## config.mk

```make
export PLATFORM = asap7
export DESIGN_NAME = lane_scheduler
export DESIGN_NICKNAME = d
export VERILOG_FILES = /design/src/rtl/simd_pkg.sv /design/src/rtl/thread_picker.sv /design/src/rtl/lane_scheduler.sv
export SDC_FILE = /design/constraint.sdc
export NUM_CORES = 1
export LEC_CHECK = 0
export BUFFER_PORTS_ARGS = -buffer_cell BUFx2_ASAP7_75t_R
export CAP_MARGIN = 20
export CORE_ASPECT_RATIO = 0.7
export CORE_MARGIN = 1.5
export CORE_UTILIZATION = 60
export CORNER = BC
export DETAILED_ROUTE_END_ITERATION = 8
export PLACE_DENSITY = 0.86
export SETUP_SLACK_MARGIN = 20.0
export SYNTH_ARGS = -nofsm -noshare
export SYNTH_HDL_FRONTEND = slang
export SYNTH_SLANG_ARGS = --single-unit
export TNS_END_PERCENT = 50
```

## constraint.sdc

```tcl
# times in ps, capacitances in fF
create_clock -name clk -period 1030 [get_ports clk]
set_clock_uncertainty 10 [all_clocks]
set_input_delay 154.5 -clock clk [delete_from_list [all_inputs] [get_ports clk]]
set_output_delay 154.5 -clock clk [all_outputs]
set_load 2 [all_outputs]
```

## src/rtl/simd_pkg.sv

```systemverilog
// Shared types and default sizing for the SIMD lane scheduler.
// The thread index is 4 bits wide, so a lane can hold at most 16 threads.
package simd_pkg;

    localparam int NUM_THREADS = 16;
    localparam int PIPE_DEPTH  = 3;

    typedef enum logic {
        IDLE  = 1'b0,
        ISSUE = 1'b1
    } sched_state_t;

    typedef struct packed {
        logic [4:0]  funct4;
        logic [31:0] imm;
        logic [4:0]  rs1;
        logic [4:0]  rs2;
        logic [4:0]  rd;
        logic        is_int;
        logic        is_float;
        logic        we;
    } issue_t;

    // One in-flight register write that is still in the lane pipeline.
    typedef struct packed {
        logic       valid;
        logic [3:0] tidx;
        logic [4:0] rd;
    } sb_entry_t;

endpackage

```

## src/rtl/thread_picker.sv

```systemverilog
// Rotating find-first-set: returns the lowest set bit at or above ptr.
// If there is no such bit, it wraps around and returns the lowest set bit overall.
module thread_picker #(
    parameter int NUM_THREADS = 16
) (
    input  logic [NUM_THREADS-1:0] mask,
    input  logic [3:0]             ptr,
    output logic [3:0]             idx,
    output logic                   found
);

    logic [3:0] hi_idx;
    logic [3:0] lo_idx;
    logic       hi_found;
    logic       lo_found;

    // Scan downward so that the last hit in each class is the lowest index.
    always_comb begin
        hi_idx   = '0;
        lo_idx   = '0;
        hi_found = 1'b0;
        lo_found = 1'b0;
        for (int i = NUM_THREADS - 1; i >= 0; i--) begin
            if (mask[i]) begin
                lo_idx   = 4'(i);
                lo_found = 1'b1;
                if (4'(i) >= ptr) begin
                    hi_idx   = 4'(i);
                    hi_found = 1'b1;
                end
            end
        end
        idx   = hi_found ? hi_idx : lo_idx;
        found = lo_found;
    end

endmodule

```

## src/rtl/lane_scheduler.sv

```systemverilog
// Takes a decoded instruction and issues it once per thread in its mask.
// Issue is in rotating order, and a bubble is inserted while a scoreboard hazard is present.
//
// state | meaning
// ------+-----------------------------------------------------------
// IDLE  | ready for a new instruction; nothing issues
// ISSUE | walking the pending mask, one thread per unstalled cycle
module lane_scheduler #(
    parameter int NUM_THREADS = simd_pkg::NUM_THREADS,
    parameter int PIPE_DEPTH  = simd_pkg::PIPE_DEPTH
) (
    input  logic                   clk,
    input  logic                   reset,
    input  logic                   instr_valid,
    output logic                   instr_ready,
    input  logic [4:0]             instr_funct4,
    input  logic [31:0]            instr_imm,
    input  logic [4:0]             instr_rs1,
    input  logic [4:0]             instr_rs2,
    input  logic [4:0]             instr_rd,
    input  logic                   instr_is_int,
    input  logic                   instr_is_float,
    input  logic                   instr_we,
    input  logic [NUM_THREADS-1:0] thread_mask,
    input  logic                   stall_in,
    output logic                   issue_valid,
    output logic [3:0]             tIdx,
    output logic [4:0]             FUNCT4,
    output logic [31:0]            IMM,
    output logic [4:0]             rs1,
    output logic [4:0]             rs2,
    output logic [4:0]             rd,
    output logic                   is_int,
    output logic                   is_float,
    output logic                   WE3,
    output logic                   stall,
    output logic                   done
);
    import simd_pkg::*;

    sched_state_t           state;
    sched_state_t           state_nxt;
    issue_t                 cap;
    issue_t                 instr_in;
    logic [NUM_THREADS-1:0] pending;
    logic [NUM_THREADS-1:0] clr_bit;
    logic [3:0]             ptr;
    logic [3:0]             ptr_nxt;
    logic                   zero_done;
    sb_entry_t              sb [PIPE_DEPTH];

    logic [3:0] cand;
    logic       found;
    logic       hazard;
    logic       accept;
    logic       issue;
    logic       last_issue;

    thread_picker #(
        .NUM_THREADS(NUM_THREADS)
    ) u_picker (
        .mask  (pending),
        .ptr   (ptr),
        .idx   (cand),
        .found (found)
    );

    always_comb begin
        instr_in          = '0;
        instr_in.funct4   = instr_funct4;
        instr_in.imm      = instr_imm;
        instr_in.rs1      = instr_rs1;
        instr_in.rs2      = instr_rs2;
        instr_in.rd       = instr_rd;
        instr_in.is_int   = instr_is_int;
        instr_in.is_float = instr_is_float;
        instr_in.we       = instr_we;
    end

    // rs2 only counts as a source when the operation does not take the immediate.
    always_comb begin
        hazard = 1'b0;
        for (int i = 0; i < PIPE_DEPTH; i++) begin
            if (sb[i].valid && (sb[i].tidx == cand) &&
                ((sb[i].rd == cap.rs1) || (!cap.funct4[4] && (sb[i].rd == cap.rs2))))
                hazard = 1'b1;
        end
    end

    always_comb begin
        clr_bit = '0;
        for (int i = 0; i < NUM_THREADS; i++)
            clr_bit[i] = (4'(i) == cand);
    end

    assign accept     = (state == IDLE) && instr_valid;
    assign issue      = (state == ISSUE) && found && !stall_in && !hazard;
    assign last_issue = issue && ((pending & ~clr_bit) == '0);
    assign ptr_nxt    = (cand == 4'(NUM_THREADS - 1)) ? 4'd0 : cand + 4'd1;

    always_ff @(posedge clk or negedge reset) begin
        if (!reset)
            state <= IDLE;
        else
            state <= state_nxt;
    end

    always_comb begin
        state_nxt   = state;
        instr_ready = 1'b0;
        issue_valid = 1'b0;
        WE3         = 1'b0;
        done        = zero_done;
        tIdx        = cand;
        FUNCT4      = cap.funct4;
        IMM         = cap.imm;
        rs1         = cap.rs1;
        rs2         = cap.rs2;
        rd          = cap.rd;
        is_int      = cap.is_int;
        is_float    = cap.is_float;
        stall       = stall_in;
        case (state)
            IDLE: begin
                instr_ready = 1'b1;
                if (instr_valid && (thread_mask != '0))
                    state_nxt = ISSUE;
            end
            ISSUE: begin
                issue_valid = issue;
                WE3         = issue && cap.we;
                done        = last_issue;
                if (last_issue)
                    state_nxt = IDLE;
            end
            default: state_nxt = IDLE;
        endcase
    end

    // An empty mask is acknowledged with a done pulse one cycle after accept.
    always_ff @(posedge clk or negedge reset) begin
        if (!reset) begin
            cap       <= '0;
            pending   <= '0;
            ptr       <= '0;
            zero_done <= 1'b0;
        end else begin
            zero_done <= accept && (thread_mask == '0);
            if (accept) begin
                cap     <= instr_in;
                pending <= thread_mask;
                ptr     <= '0;
            end else if (issue) begin
                pending <= pending & ~clr_bit;
                ptr     <= ptr_nxt;
            end
        end
    end

    always_ff @(posedge clk or negedge reset) begin
        if (!reset) begin
            for (int i = 0; i < PIPE_DEPTH; i++)
                sb[i] <= '0;
        end else if (!stall_in) begin
            sb[0] <= '{valid: issue && cap.we && (cap.rd != '0), tidx: cand, rd: cap.rd};
            for (int i = 1; i < PIPE_DEPTH; i++)
                sb[i] <= sb[i-1];
        end
    end

endmodule

```

## asap7_excerpts/config.mk

```make
# From asap7/config.mk (excerpt)
# The design's config.mk overrides what is set with ?=.
export DONT_USE_CELLS          = *x1p*_ASAP7* *xp*_ASAP7*
export DONT_USE_CELLS          += SDF* ICG*
export MIN_ROUTING_LAYER       ?= M2
export MIN_CLK_ROUTING_LAYER   ?= M4
export MAX_ROUTING_LAYER       ?= M7
```

## asap7_excerpts/tech.lef

```lef
# From asap7/lef/asap7_tech_1x_201209.lef (excerpt)
LAYER M1
  TYPE ROUTING ;
  DIRECTION VERTICAL ;
  PITCH 0.036 ;
  WIDTH 0.018 ;
END M1
LAYER M2
  TYPE ROUTING ;
  DIRECTION HORIZONTAL ;
  WIDTH 0.018 ;
  PITCH 0.045 0.036 ;
END M2
LAYER M3
  TYPE ROUTING ;
  DIRECTION VERTICAL ;
  PITCH 0.036 ;
  WIDTH 0.018 ;
END M3
LAYER M4
  TYPE ROUTING ;
  DIRECTION HORIZONTAL ;
  PITCH 0.048 ;
  WIDTH 0.024 ;
END M4
LAYER M5
  TYPE ROUTING ;
  DIRECTION VERTICAL ;
  PITCH 0.048 ;
  WIDTH 0.024 ;
END M5
LAYER M6
  TYPE ROUTING ;
  DIRECTION HORIZONTAL ;
  PITCH 0.064 ;
  WIDTH 0.032 ;
END M6
LAYER M7
  TYPE ROUTING ;
  DIRECTION VERTICAL ;
  PITCH 0.064 ;
  WIDTH 0.032 ;
  TYPE ROUTING ;
  DIRECTION VERTICAL ;
END M7
# From asap7/lef/asap7sc7p5t_28_R_1x_220121a.lef (excerpt)
SITE asap7sc7p5t
  CLASS CORE ;
  SIZE 0.054 BY 0.270 ;
END asap7sc7p5t
```

## asap7_excerpts/setRC.tcl

```tcl
# From asap7/setRC.tcl (excerpt)
# kohm/um and fF/um, for estimates until the routed wires are extracted.
set_layer_rc -layer M2 -resistance 4.62311E-02 -capacitance 1.84542E-01
set_layer_rc -layer M3 -resistance 3.63251E-02 -capacitance 1.53955E-01
set_layer_rc -layer M4 -resistance 2.03083E-02 -capacitance 1.89434E-01
set_layer_rc -layer M5 -resistance 1.93005E-02 -capacitance 1.71593E-01
set_layer_rc -layer M6 -resistance 1.18619E-02 -capacitance 1.76146E-01
set_layer_rc -layer M7 -resistance 1.25311E-02 -capacitance 1.47030E-01
set_wire_rc -signal -resistance 3.23151E-02 -capacitance 1.73323E-01
set_wire_rc -clock -resistance 5.13971E-02 -capacitance 1.44549E-01
```

## asap7_excerpts/cells.lib

```liberty
/* An excerpt, not the whole library; the values are those that the flow read. Cells: for some kinds
   of gate, the type with the most instances after synthesis of the first run. It also covers part
   of the worst setup path after synthesis of the first run. Delay tables are given for some arcs of
   that path, cut to the rows and columns near its slews and loads. Where several tables fit an
   arc's edges, the slowest sets its delay; tables that set no delay on this path are left out.
   Units and nominal conditions, the same in each file, are given once. Other cells, attributes and
   tables are omitted. */
/* asap7/lib/NLDM/asap7sc7p5t_AO_RVT_FF_nldm_211120.lib.gz */
library (asap7sc7p5t_AO_RVT_FF_nldm_211120) {
  delay_model : table_lookup;
  capacitive_load_unit (1,ff);
  leakage_power_unit : "1pW";
  time_unit : "1ps";
  voltage_unit : "1V";
  nom_temperature : 0;
  nom_voltage : 0.77;
  operating_conditions (PVT_0P77V_0C) {
    process : 1;
    temperature : 0;
    voltage : 0.77;
  }
  lu_table_template (delay_template_7x7_x1) {
    variable_1 : input_net_transition;
    variable_2 : total_output_net_capacitance;
  }
  cell (AO21x1_ASAP7_75t_R) {
    area : 0.08748;
    leakage_power () {
      value : 82.0151;
    }
    pin (Y) {
      direction : output;
      function : "(A1 * A2) + (B)";
      max_capacitance : 46.08;
    }
    pin (A1) {
      direction : input;
      capacitance : 0.620008;
    }
    pin (A2) {
      direction : input;
      capacitance : 0.634173;
    }
    pin (B) {
      direction : input;
      capacitance : 0.634463;
    }
  }
  cell (AO32x1_ASAP7_75t_R) {
    area : 0.11664;
    pin (Y) {
      direction : output;
      function : "(A1 * A2 * A3) + (B1 * B2)";
      max_capacitance : 46.08;
      timing () {
        related_pin : "A3";
        timing_sense : positive_unate;
        timing_type : combinational;
        when : "(A1 * A2 * B1 * !B2)";
        cell_fall (delay_template_7x7_x1) {
          index_1 ("10, 20");
          index_2 ("1.44, 2.88, 5.76");
          values ( \
            "25.4616, 29.5861, 36.8245", \
            "27.8719, 31.988, 39.2396" \
          );
        }
      }
    }
    pin (A1) {
      direction : input;
      capacitance : 0.555933;
    }
    pin (A2) {
      direction : input;
      capacitance : 0.469737;
    }
    pin (A3) {
      direction : input;
      capacitance : 0.517448;
    }
    pin (B1) {
      direction : input;
      capacitance : 0.485909;
    }
    pin (B2) {
      direction : input;
      capacitance : 0.443089;
    }
  }
}
/* asap7/lib/NLDM/asap7sc7p5t_INVBUF_RVT_FF_nldm_220122.lib.gz */
library (asap7sc7p5t_INVBUF_RVT_FF_nldm_211120) {
  lu_table_template (delay_template_7x7_x1) {
    variable_1 : input_net_transition;
    variable_2 : total_output_net_capacitance;
  }
  cell (BUFx2_ASAP7_75t_R) {
    area : 0.0729;
    leakage_power () {
      value : 86.9786;
    }
    pin (Y) {
      direction : output;
      function : "A";
      max_capacitance : 92.16;
    }
    pin (A) {
      direction : input;
      capacitance : 0.577042;
    }
  }
  cell (INVx1_ASAP7_75t_R) {
    area : 0.04374;
    leakage_power () {
      value : 32.6162;
    }
    pin (Y) {
      direction : output;
      function : "!A";
      max_capacitance : 46.08;
    }
    pin (A) {
      direction : input;
      capacitance : 0.683716;
    }
  }
  cell (INVx8_ASAP7_75t_R) {
    area : 0.1458;
    pin (Y) {
      direction : output;
      function : "!A";
      max_capacitance : 368.64;
      timing () {
        related_pin : "A";
        timing_sense : negative_unate;
        timing_type : combinational;
        cell_fall (delay_template_7x7_x1) {
          index_1 ("10, 20, 40");
          index_2 ("5.76, 11.52, 23.04");
          values ( \
            "6.00234, 8.15963, 11.6302", \
            "7.46872, 10.2705, 14.617", \
            "9.21473, 13.0636, 18.8687" \
          );
        }
      }
    }
    pin (A) {
      direction : input;
      capacitance : 5.12139;
    }
  }
}
/* asap7/lib/NLDM/asap7sc7p5t_OA_RVT_FF_nldm_211120.lib.gz */
library (asap7sc7p5t_OA_RVT_FF_nldm_211120) {
  lu_table_template (delay_template_7x7_x1) {
    variable_1 : input_net_transition;
    variable_2 : total_output_net_capacitance;
  }
  cell (OAI21x1_ASAP7_75t_R) {
    area : 0.11664;
    pin (Y) {
      direction : output;
      function : "(!A1 * !A2) + (!B)";
      max_capacitance : 46.08;
      timing () {
        related_pin : "A1";
        timing_sense : negative_unate;
        timing_type : combinational;
        cell_rise (delay_template_7x7_x1) {
          index_1 ("10, 20");
          index_2 ("0.72, 1.44, 2.88, 5.76");
          values ( \
            "9.12952, 11.0154, 14.7337, 22.0504", \
            "11.6419, 13.9745, 17.9575, 25.3339" \
          );
        }
      }
    }
    pin (A1) {
      direction : input;
      capacitance : 1.23921;
    }
    pin (A2) {
      direction : input;
      capacitance : 1.07892;
    }
    pin (B) {
      direction : input;
      capacitance : 1.37889;
    }
  }
}
/* asap7/lib/NLDM/asap7sc7p5t_SIMPLE_RVT_FF_nldm_211120.lib.gz */
library (asap7sc7p5t_SIMPLE_RVT_FF_nldm_250407) {
  lu_table_template (delay_template_7x7) {
    variable_1 : input_net_transition;
    variable_2 : total_output_net_capacitance;
  }
  cell (AND5x1_ASAP7_75t_R) {
    area : 0.11664;
    pin (Y) {
      direction : output;
      function : "(A * B * C * D * E)";
      max_capacitance : 368.64;
      timing () {
        related_pin : "A";
        timing_sense : positive_unate;
        timing_type : combinational;
        cell_fall (delay_template_7x7) {
          index_1 ("5, 10, 20");
          index_2 ("5.76, 11.52");
          values ( \
            "25.2818, 38.6413", \
            "27.0141, 40.3863", \
            "30.1078, 43.4786" \
          );
        }
      }
    }
    pin (A) {
      direction : input;
      capacitance : 0.565781;
    }
    pin (B) {
      direction : input;
      capacitance : 0.521039;
    }
    pin (C) {
      direction : input;
      capacitance : 0.519626;
    }
    pin (D) {
      direction : input;
      capacitance : 0.519304;
    }
    pin (E) {
      direction : input;
      capacitance : 0.560405;
    }
  }
  cell (NAND2x2_ASAP7_75t_R) {
    area : 0.1458;
    pin (Y) {
      direction : output;
      function : "(!A) + (!B)";
      max_capacitance : 92.16;
      timing () {
        related_pin : "B";
        timing_sense : negative_unate;
        timing_type : combinational;
        cell_rise (delay_template_7x7) {
          index_1 ("5, 10, 20, 40");
          index_2 ("2.88, 5.76");
          values ( \
            "8.44249, 12.4331", \
            "10.0419, 14.0515", \
            "12.9648, 17.418", \
            "17.103, 22.9483" \
          );
        }
      }
    }
    pin (A) {
      direction : input;
      capacitance : 2.09909;
    }
    pin (B) {
      direction : input;
      capacitance : 2.22176;
    }
  }
  cell (OR5x1_ASAP7_75t_R) {
    area : 0.11664;
    pin (Y) {
      direction : output;
      function : "(A) + (B) + (C) + (D) + (E)";
      max_capacitance : 46.08;
      timing () {
        related_pin : "E";
        timing_sense : positive_unate;
        timing_type : combinational;
        cell_fall (delay_template_7x7) {
          index_1 ("10, 20");
          index_2 ("0.72, 1.44, 2.88");
          values ( \
            "32.3439, 35.5111, 40.6736", \
            "33.7983, 36.968, 42.1233" \
          );
        }
      }
    }
    pin (A) {
      direction : input;
      capacitance : 0.56734;
    }
    pin (B) {
      direction : input;
      capacitance : 0.522478;
    }
    pin (C) {
      direction : input;
      capacitance : 0.520474;
    }
    pin (D) {
      direction : input;
      capacitance : 0.52088;
    }
    pin (E) {
      direction : input;
      capacitance : 0.561649;
    }
  }
}
/* asap7/lib/NLDM/asap7sc7p5t_SEQ_RVT_FF_nldm_220123.lib */
library (asap7sc7p5t_SEQ_RVT_FF_nldm_220123) {
  cell (DFFASRHQNx1_ASAP7_75t_R) {
    area : 0.37908;
    leakage_power () {
      value : 190.671;
    }
    pin (QN) {
      direction : output;
      function : "IQN";
      max_capacitance : 46.08;
    }
    pin (CLK) {
      direction : input;
      capacitance : 0.503152;
    }
    pin (D) {
      direction : input;
      capacitance : 0.623429;
    }
    pin (RESETN) {
      direction : input;
      capacitance : 0.802909;
    }
    pin (SETN) {
      direction : input;
      capacitance : 1.16446;
    }
    ff (IQN,IQNN) {
      clear : "!SETN";
      clocked_on : "CLK";
      next_state : "!D";
      preset : "!RESETN";
    }
  }
}
```

# Use of the excerpt's cells after synthesis of the first run
# synth_cells_by_type
lib_cell	count	area_um2
DFFASRHQNx1	107	40.562
BUFx2	88	6.415
INVx1	85	3.718
AO21x1	83	7.261
AO32x1	16	1.866
OAI21x1	12	1.400
OR5x1	8	0.933
AND5x1	6	0.700
INVx8	1	0.146
NAND2x2	1	0.146
types not in the excerpt (33)	337	35.619
total	744	98.765

# Worst setup path after synthesis of the first run, arc by arc
# No wires, ideal clock.
# synth_path_start
path_type	reg-to-output
launch_clk_at_ps	0.0
# synth_path_arcs
lib_cell	pins	edges	input_transition_ps	output_load_fF	cell_delay_ps
DFFASRHQNx1	CLK->QN	rise->fall	0.0	1.33	38.3
BUFx6f	A->Y	fall->fall	18.3	5.28	17.3
OR2x2	B->Y	fall->fall	8.2	2.98	19.8
OA21x2	A2->Y	fall->fall	12.1	2.81	21.2
OA21x2	A2->Y	fall->fall	11.5	1.25	18.4
OR4x1	C->Y	fall->fall	8.0	2.20	30.9
AO32x1	A3->Y	fall->fall	17.4	2.22	29.5
NAND2x2	B->Y	fall->rise	15.7	5.07	15.0
INVx4	A->Y	rise->fall	23.6	6.81	11.3
XNOR2x1	B->Y	fall->fall	14.0	1.12	16.6
OR5x1	E->Y	fall->fall	12.6	0.43	31.4
OA211x2	B->Y	fall->fall	9.7	1.22	26.6
OAI21x1	A1->Y	fall->rise	10.7	2.03	12.7
BUFx6f	A->Y	rise->rise	18.1	11.00	19.2
INVx8	A->Y	rise->fall	14.6	8.35	7.8
AND5x1	A->Y	fall->fall	9.3	1.73	17.4
AO21x2	B->Y	fall->fall	11.8	2.00	20.7
# synth_capture
t_arrival_ps	354.1
required_time_ps	865.5
slack_ps	511.4

==> flow_summary.ini, run 1 <==
[clock_tree]
cts.sinks = 107
cts_setup_buffers = 0
worstSkewPairLatency_ps = 52
cts_tree = done
cts_max_level = 3
root_buffer = BUFx4
path_clk_slew_ps = 24
clockBufferDepth = 2
holdBufCountCts = 0
cts_buffers = 9
cts-resized-gates = 0

[sta]
tightest_slew_ps = 238
rsz0062_at_grt = false
setup_tns_ps = 0
max_freq_ghz = 1.42
setup_viol = 0
fin_crit_ps = 702
max_slew_margin_pct = 25.8
fin_crit_sh_pct = 68.2
finalHoldViolCount = 0
drv_slew = 0

[cells_and_area]
mostFrequentLayoutCells = BUFx2 (137), DFFASRHQNx1 (107), TIEHIx1 (107)
drive_gt1_share_pct = 32.8
seqCellArea_um2 = 40.6
fin_nets = 980
multi_input_area_um2 = 47.0
instances_no_fill = 987
n_antenna_cell = 0
syn2layout_area_growth_pct = 12.1
final_common_cell = BUFx2
fill_cells = 811

[yosys]
yosys.area.top_type = DFFASRHQNx1
syn-cell-area_um2 = 98.8
yosys.area_share.simple_pct = 20.6
yosysTopAreaCellShare_pct = 41.1
avgSynthCellArea_um2 = 0.133
synthFlopType = DFFASRHQNx1
synth.distinct_cells = 43
async_reset_ff_share_pct = 100
ys_warn_count = 1
synthCells = 744
synth_compound_area_share_pct = 21.2
synth_area_leaders = DFFASRHQNx1 (41%), AO21x1 (7.4%), BUFx2 (6.5%)
synth_fa_ha_area_share_pct = 0
synth_seq_area_share_pct = 41.1
synth_comb_area_leader = compound AO/OA/AOI/OAI gates
synth_xor_area_share_pct = 5.70
ys_seq_elements = 107

[drt]
vias = 7498
drc_errors = 0
dr.first_iter.drc_count = 198
wirelength_um = 2290
wl_per_cell_um = 2.32
ant_nets = 0
vias_per_cell = 7.60
first_pass_iters = 4

[floorplanning]
fp-row-count = 39
core-area_um2 = 161
die_area_um2 = 252
initial_core_util_pct = 61.4
fp.dieH_um = 13.7
die_w_um = 18.3
ioPinCount = 138

[setup_path]
rrSetupSlack_ps = 547
rr_startpoint = ptr[3]
cp_cell_sequence = NOR2x1 > AO21x1 > NAND2x1 > OR4x1 > AO32x1 > NAND2x2 > INVx4 > XNOR2x1 > OR5x1 > OA211x2 > OAI21x1 > INVx8 > AND5x1 > AO21x2 > BUFx2
slowest_delay_ps = 86
cp_max_fo = 20
worstSetupPathType = flop to output pin
startpoint_type = flop
crit_path_end_kind = output pin
slowest_stage = DFFASRHQNx1
crit_buf_inv = 3
r2r_cells = 14
arrival_ps = 538
path_delay_family = compound AO/OA/AOI/OAI gates
required_ps = 866
r2r-end = ptr[3]

[placed_design]
portBuffers = 137
hpwl_um = 1730
dpl.cell_count = 972
routabilityCongestion = 0.656

[global_route]
grt-ovfl-total = 0
grt_max_degree = 75
grt_pass1_wl_um = 3530
grt_pass1_vias = 6579
grt_usage_pct = 10.8

[job]
maxCapViolCount = 0

[worst_hold_path]
hp-start = sb[19]
holdPathStages = 1
hold_path_end = sb[9]
hold_class = flop to flop

[pwr]
p_leak_nw = 55.2
ir_drop_uv = 4980
power.density_mw_per_mm2 = 10000

[run_status]
status = completed
registers in the layout (all words and copies together), names as in the netlist:
signal and flops:
IMM 32, sb 30, pending 16, FUNCT4 5, rd 5, rs1 5, rs2 5, ptr 4
cap 1, is_float 1, is_int 1, state 1, zero_done 1
cell type report:
class	count	share of cell area, %
well taps	78	2.05
tie cells	107	4.23
clock buffers	9	0.830
clock inverters	6	0.948
inverters	89	3.67
flip-flops and latches	107	36.6
multi-input cells	452	42.5
repair buffers	139	9.18
power breakdown:
part / total [mW] / switching [mW] / internal, mW
logic: 0.726 / 0.383 / 0.343
clock network: 0.0852 / 0.0585 / 0.0267
registers: 0.297 / 0.0680 / 0.229
total: 1.11 / 0.509 / 0.599
cells in the mapped netlist (all sizes together), types with 7 or more instances:
master / number
INV: 89
AND3: 62
XOR2: 27
OR4: 12
NAND2: 39
AO32: 16
AND2: 40
OR5: 8
OR3: 30
DFFASRHQN: 107
XNOR2: 8
AOI21: 18
OR2: 7
AO21: 84
OAI21: 12
OA211: 15
BUF: 95
OA21: 32
NOR2: 9
per-stage QoR:
| stage | hold slack, ps | utilization [%] | cell area [um^2] | power, mW | setup WS [ps] |
|---|---|---|---|---|---|
| 6_report | 33.3 | 68.8 | 111 | 1.11 | 328 |
| 4_1_cts | 33.4 | 68.8 | 111 | 1.10 | 339 |
| 3_3_place_gp | 32.5 | 67.6 | 109 | 1.01 | 380 |
| 2_1_floorplan | 29.9 | - | 103 | 0.935 | 511 |
| 5_1_grt | 35.3 | 68.8 | 111 | 1.14 | 320 |
| 3_5_place_dp | 34.0 | 67.6 | 109 | 1.02 | 374 |
worst max path at each step:
stage | start | end | slack (ps) | cells after the start
5_1_grt | ptr[3] | done | 320 | 15
2_1_floorplan | ptr[2] | done | 511 | 16
4_1_cts | ptr[3] | done | 339 | 15
6_report | ptr[3] | done | 328 | 15
3_3_place_gp | stall_in | done | 380 | 9
3_5_place_dp | stall_in | done | 374 | 9
routing by layer:
layer | GRT usage (%) | routed length [um] | share of wire (%) | vias to the layer above
M7 | 0 | 0 | 0 | -
M6 | 0 | 4 | 0.17 | 0
M4 | 7.92 | 505 | 22 | 89
M2 | 25.8 | 755 | 33 | 3901
M1 | - | - | - | 2705
M3 | 17.8 | 951 | 42 | 801
M5 | 2.27 | 71 | 3.1 | 2
cells by family after synthesis:
family                 Yosys count
AO/OA/AOI/OAI                  195
flip-flops                     107
other                            1
buffers and inverters          184
XOR/XNOR                        35
AND/OR/NAND/NOR                222
No activity file was read; power rests on OpenSTA's default activity.
==> run 2: changes to the inputs <==
CORE_UTILIZATION = 57   (was 60)
PLACE_DENSITY = 0.82   (was 0.86)
clock period = 680 ps   (was 1030 ps; I/O delays follow)
==> flow_summary.ini, run 2 (synthesis gave the netlist of run 1 again) <==
[run_status]
status = completed

[global_route]
grt-ovfl-total = 0
grt_usage_pct = 10.6
grt_pass1_vias = 6746
grt_pass1_wl_um = 3570
grt_max_degree = 75

[clock_tree]
cts-resized-gates = 0
holdBufCountCts = 0
cts.sinks = 107
root_buffer = BUFx4
path_clk_slew_ps = 24
clockBufferDepth = 2
worstSkewPairLatency_ps = 52
cts_tree = done
cts_max_level = 3
cts_buffers = 9
cts_setup_buffers = 0

[worst_hold_path]
holdPathStages = 1
hold_class = flop to flop

[setup_path]
cp_cell_sequence = NOR2x1 > AO21x1 > NAND2x1 > OR4x1 > AO32x1 > NAND2x2 > INVx4 > XNOR2x1 > OR5x1 > OA211x2 > OAI21x1 > BUFx3 > INVx8 > AND5x1 > AO21x2 > BUFx2
cp_max_fo = 20
required_ps = 568
slowest_delay_ps = 85
slowest_stage = DFFASRHQNx1
worstSetupPathType = flop to output pin
cp.depth = 16
crit_path_end_kind = output pin
startpoint_type = flop
path_delay_family = simple AND/OR/NAND/NOR gates
r2r_cells = 15
arrival_ps = 500
crit_buf_inv = 4

[placed_design]
pre_cts_ws_ps = 134
routabilityCongestion = 0.620
hpwl_um = 1740
portBuffers = 137

[cells_and_area]
seqCellArea_um2 = 40.6
fill_cells = 871
n_antenna_cell = 0
drive_gt1_share_pct = 33.1
fin_nets = 983
mostFrequentLayoutCells = BUFx2 (137), DFFASRHQNx1 (107), TIEHIx1 (107)
multi_input_area_um2 = 47.0
largest_register_ffs = 32
syn2layout_area_growth_pct = 13.2
final_common_cell = BUFx2

[sta]
max_freq_ghz = 1.63
fin_ws_ps = 68.1
setup_viol = 0
fin_crit_ps = 612
fin_crit_sh_pct = 90.0
setup_tns_ps = 0
finalHoldViolCount = 0
tightest_slew_ps = 195
rsz0062_at_grt = false
max_slew_margin_pct = 39.1
drv_slew = 0

[pwr]
ir_drop_uv = 7230
power.density_mw_per_mm2 = 15200
power.total_mw = 1.69
p_leak_nw = 55.7

[drt]
vias = 7608
wl_m4_um = 487
vias_per_cell = 7.66
wl_per_cell_um = 2.32
dr.first_iter.drc_count = 263
wl_m2_um = 771
ant_nets = 0
routed-wl-m3_um = 962
first_pass_iters = 4
wirelength_um = 2310
drc_errors = 0

[floorplanning]
fp.dieH_um = 14.0
die_w_um = 18.7
die_area_um2 = 263
fp-row-count = 40
core-area_um2 = 170
initial_core_util_pct = 58.2
ioPinCount = 138

[job]
maxCapViolCount = 0
run 2: final timing paths:
check | start | end | slack, ps
max | ptr[3] | done | 68
min in group asynchronous | reset | ptr[3] | 60
min reg2reg | sb[19] | sb[9] | 32
max reg2reg | ptr[3] | ptr[1] | 233
max in group asynchronous | reset | IMM[15] | 459
min | sb[19] | sb[9] | 32
run 2: area by class of cell:
cell class / instances / area share (%)
multi-input combinational: 452 / 42.1
clock buffer: 10 / 1.03
tap: 80 / 2.09
tie: 107 / 4.19
inverter: 89 / 3.64
sequential: 107 / 36.3
timing repair buffer: 142 / 9.33
clock inverter: 6 / 1.37
run 2: metal layers:
| layer | track usage, % | up-vias | part of all wire, % |
|---|---|---|---|
| M6 | 0 | 0 | 0.17 |
| M4 | 8.11 | 96 | 21 |
| M3 | 17.7 | 824 | 42 |
| M1 | - | 2711 | - |
| M7 | 0 | - | 0 |
| M2 | 25.0 | 3972 | 33 |
| M5 | 2.04 | 5 | 3.5 |
run 2: through the flow:
| step | hold slack (ps) | util (%) | cells | cell area [um^2] |
|---|---|---|---|---|
| after floorplan | 29.9 | - | 850 | 103 |
| after CTS | 31.1 | 65.9 | 993 | 112 |
| after global routing | 32.8 | 65.9 | 993 | 112 |
| after detailed placement | 34.0 | 64.3 | 977 | 109 |
| final | 32.2 | 65.9 | 993 | 112 |
| after global placement | 31.7 | 64.3 | 977 | 109 |
run 2: power by group:
part           switching (mW)  leakage (nW)  internal, mW  total (mW)
clock                  0.0927          1.52        0.0515       0.144
sequential              0.107          12.1         0.346       0.453
combinational           0.577          42.0         0.520        1.10
total                   0.777          55.7         0.918        1.69
run 2: worst register-to-register path, delay by kind of cell, from the launching register on:
| kind | cells | stage delay [ps] |
|---|---|---|
| AND/OR/NAND/NOR | 6 | 153 |
| AO/OA/AOI/OAI | 5 | 101 |
| flip-flops | 1 | 85 |
| buffers and inverters | 3 | 62 |
| XOR/XNOR | 1 | 23 |
==> run 3: changes to the inputs <==
CAP_MARGIN = 5   (was 20)
CELL_PAD_IN_SITES_DETAIL_PLACEMENT = 0   (was unset)
CELL_PAD_IN_SITES_GLOBAL_PLACEMENT = 1   (was unset)
CORE_UTILIZATION = 45   (was 57)
PLACE_DENSITY = unset   (was 0.82)
PLACE_DENSITY_LB_ADDON = 0.1   (was unset)
==> flow_summary.ini, run 3 (synthesis gave the netlist of run 1 again) <==
[run_status]
status = completed

[setup_path]
crit_path_end_kind = output pin
required_ps = 568
worstSetupPathType = flop to output pin
cp_max_fo = 20
arrival_ps = 501
startpoint_type = flop

[cells_and_area]
fin_nets = 982
mostFrequentLayoutCells = BUFx2 (138), DFFASRHQNx1 (107), TIEHIx1 (107)
fill_cells = 1197
fin_util_pct = 51.9
largest_register_ffs = 32
final_common_cell = BUFx2
n_antenna_cell = 0
instances_no_fill = 1001
final_area_um2 = 111
syn2layout_area_growth_pct = 12.6
drive_gt1_share_pct = 32.9

[clock_tree]
holdBufCountCts = 0
cts_tree = done
cts_max_level = 3
cts_buffers = 9
cts.sinks = 107
clockBufferDepth = 2
cts-resized-gates = 0
cts_setup_buffers = 0
path_clk_slew_ps = 23
worstSkewPairLatency_ps = 52
root_buffer = BUFx4

[floorplanning]
fp-row-count = 45
fp.dieH_um = 15.4
core-area_um2 = 215
die_w_um = 20.7
die_area_um2 = 319
ioPinCount = 138
initial_core_util_pct = 46.0

[drt]
wirelength_um = 2460
vias = 7500
ant_nets = 0
wl_m4_um = 326
dr.first_iter.drc_count = 222
wl_per_cell_um = 2.46
routed-wl-m3_um = 1050
vias_per_cell = 7.49
wl_m2_um = 979
drc_errors = 0
first_pass_iters = 4

[placed_design]
dpl.cell_count = 986
routabilityCongestion = 0.593
place_area_um2 = 109
hpwl_um = 1840
portBuffers = 137

[sta]
fin_hold_ws_ps = 31.1
finalHoldViolCount = 0
tightest_slew_ps = 234
fin_crit_ps = 613
fin_crit_sh_pct = 90.2
setup_tns_ps = 0
drv_slew = 0
max_freq_ghz = 1.63
max_slew_margin_pct = 26.7
rsz0062_at_grt = false
setup_viol = 0

[worst_hold_path]
hold_class = flop to flop

[global_route]
grt_max_degree = 75
grt_pass1_vias = 6869
grt_usage_pct = 9.25
grt-ovfl-total = 0
grt_pass1_wl_um = 3810

[pwr]
power.density_mw_per_mm2 = 15200
ir_drop_uv = 3960
p_leak_nw = 55.6

[job]
maxCapViolCount = 0
==> run 3: cell types whose count changed in the layout (fill, tap and decap cells not counted) <==
cell,change
BUFx12,+1
BUFx2,+1
BUFx3,-1
CKINVDCx10,-1
CKINVDCx5p33,-1
CKINVDCx6p67,-2
CKINVDCx8,+1
INVx3,-1
INVx5,+1
==> run 3: worst paths after layout <==
check                                    to  depth (start not counted)  slack [ps]   start
worst max-delay path                   done                         16          67  ptr[3]
min in group asynchronous        pending[4]                          1          68   reset
max in group asynchronous             rd[0]                          2         488   reset
worst min-delay path                  sb[9]                          1          31  sb[19]
worst max register to register  pending[13]                         14         233  ptr[3]
worst min register to register        sb[9]                          1          31  sb[19]
==> run 3: per-stage QoR <==
stage	power (mW)	setup slack (ps)
5_1_grt	1.75	48.3
3_5_place_dp	1.55	129
2_1_floorplan	1.42	214
4_1_cts	1.69	68.7
3_3_place_gp	1.54	137
6_report	1.69	66.7
==> run 3: critical path: stages (launching register included) <==
cell         delay [ps]
DFFASRHQNx1          85
NOR2x1               35
AO21x1               26
NAND2x1              12
OR4x1                34
AO32x1               30
NAND2x2              16
INVx4                17
XNOR2x1              21
OR5x1                33
OA211x2              27
OAI21x1              10
BUFx3                28
INVx8                11
AND5x1               22
AO21x2               20
BUFx2                16
==> run 3: final cells by class <==
cell class | instances | area, um^2 | share of cell area, %
multi-input cells | 452 | 47.0 | 42.3
repair buffers | 141 | 10.3 | 9.29
flip-flops and latches | 107 | 40.6 | 36.5
inverters | 89 | 4.07 | 3.66
tie cells | 107 | 4.68 | 4.21
well taps | 90 | 2.62 | 2.36
clock inverters | 3 | 0.510 | 0.459
clock buffers | 12 | 1.46 | 1.31
==> run 3: layer usage <==
| layer | vias up | global-route usage, % | share of wire (%) |
|---|---|---|---|
| M2 | 4139 | 22.4 | 40 |
| M4 | 103 | 5.13 | 13 |
| M5 | 2 | 2.57 | 3.9 |
| M1 | 2709 | - | - |
| M3 | 547 | 15.8 | 43 |
| M7 | - | 0 | 0 |
| M6 | 0 | 0 | 0 |
==> run 3: where the power goes <==
group | switching, mW | internal [mW] | leakage, nW
clock network | 0.0832 | 0.0578 | 1.47
registers | 0.104 | 0.347 | 12.1
logic | 0.582 | 0.519 | 42.0
total | 0.769 | 0.924 | 55.6
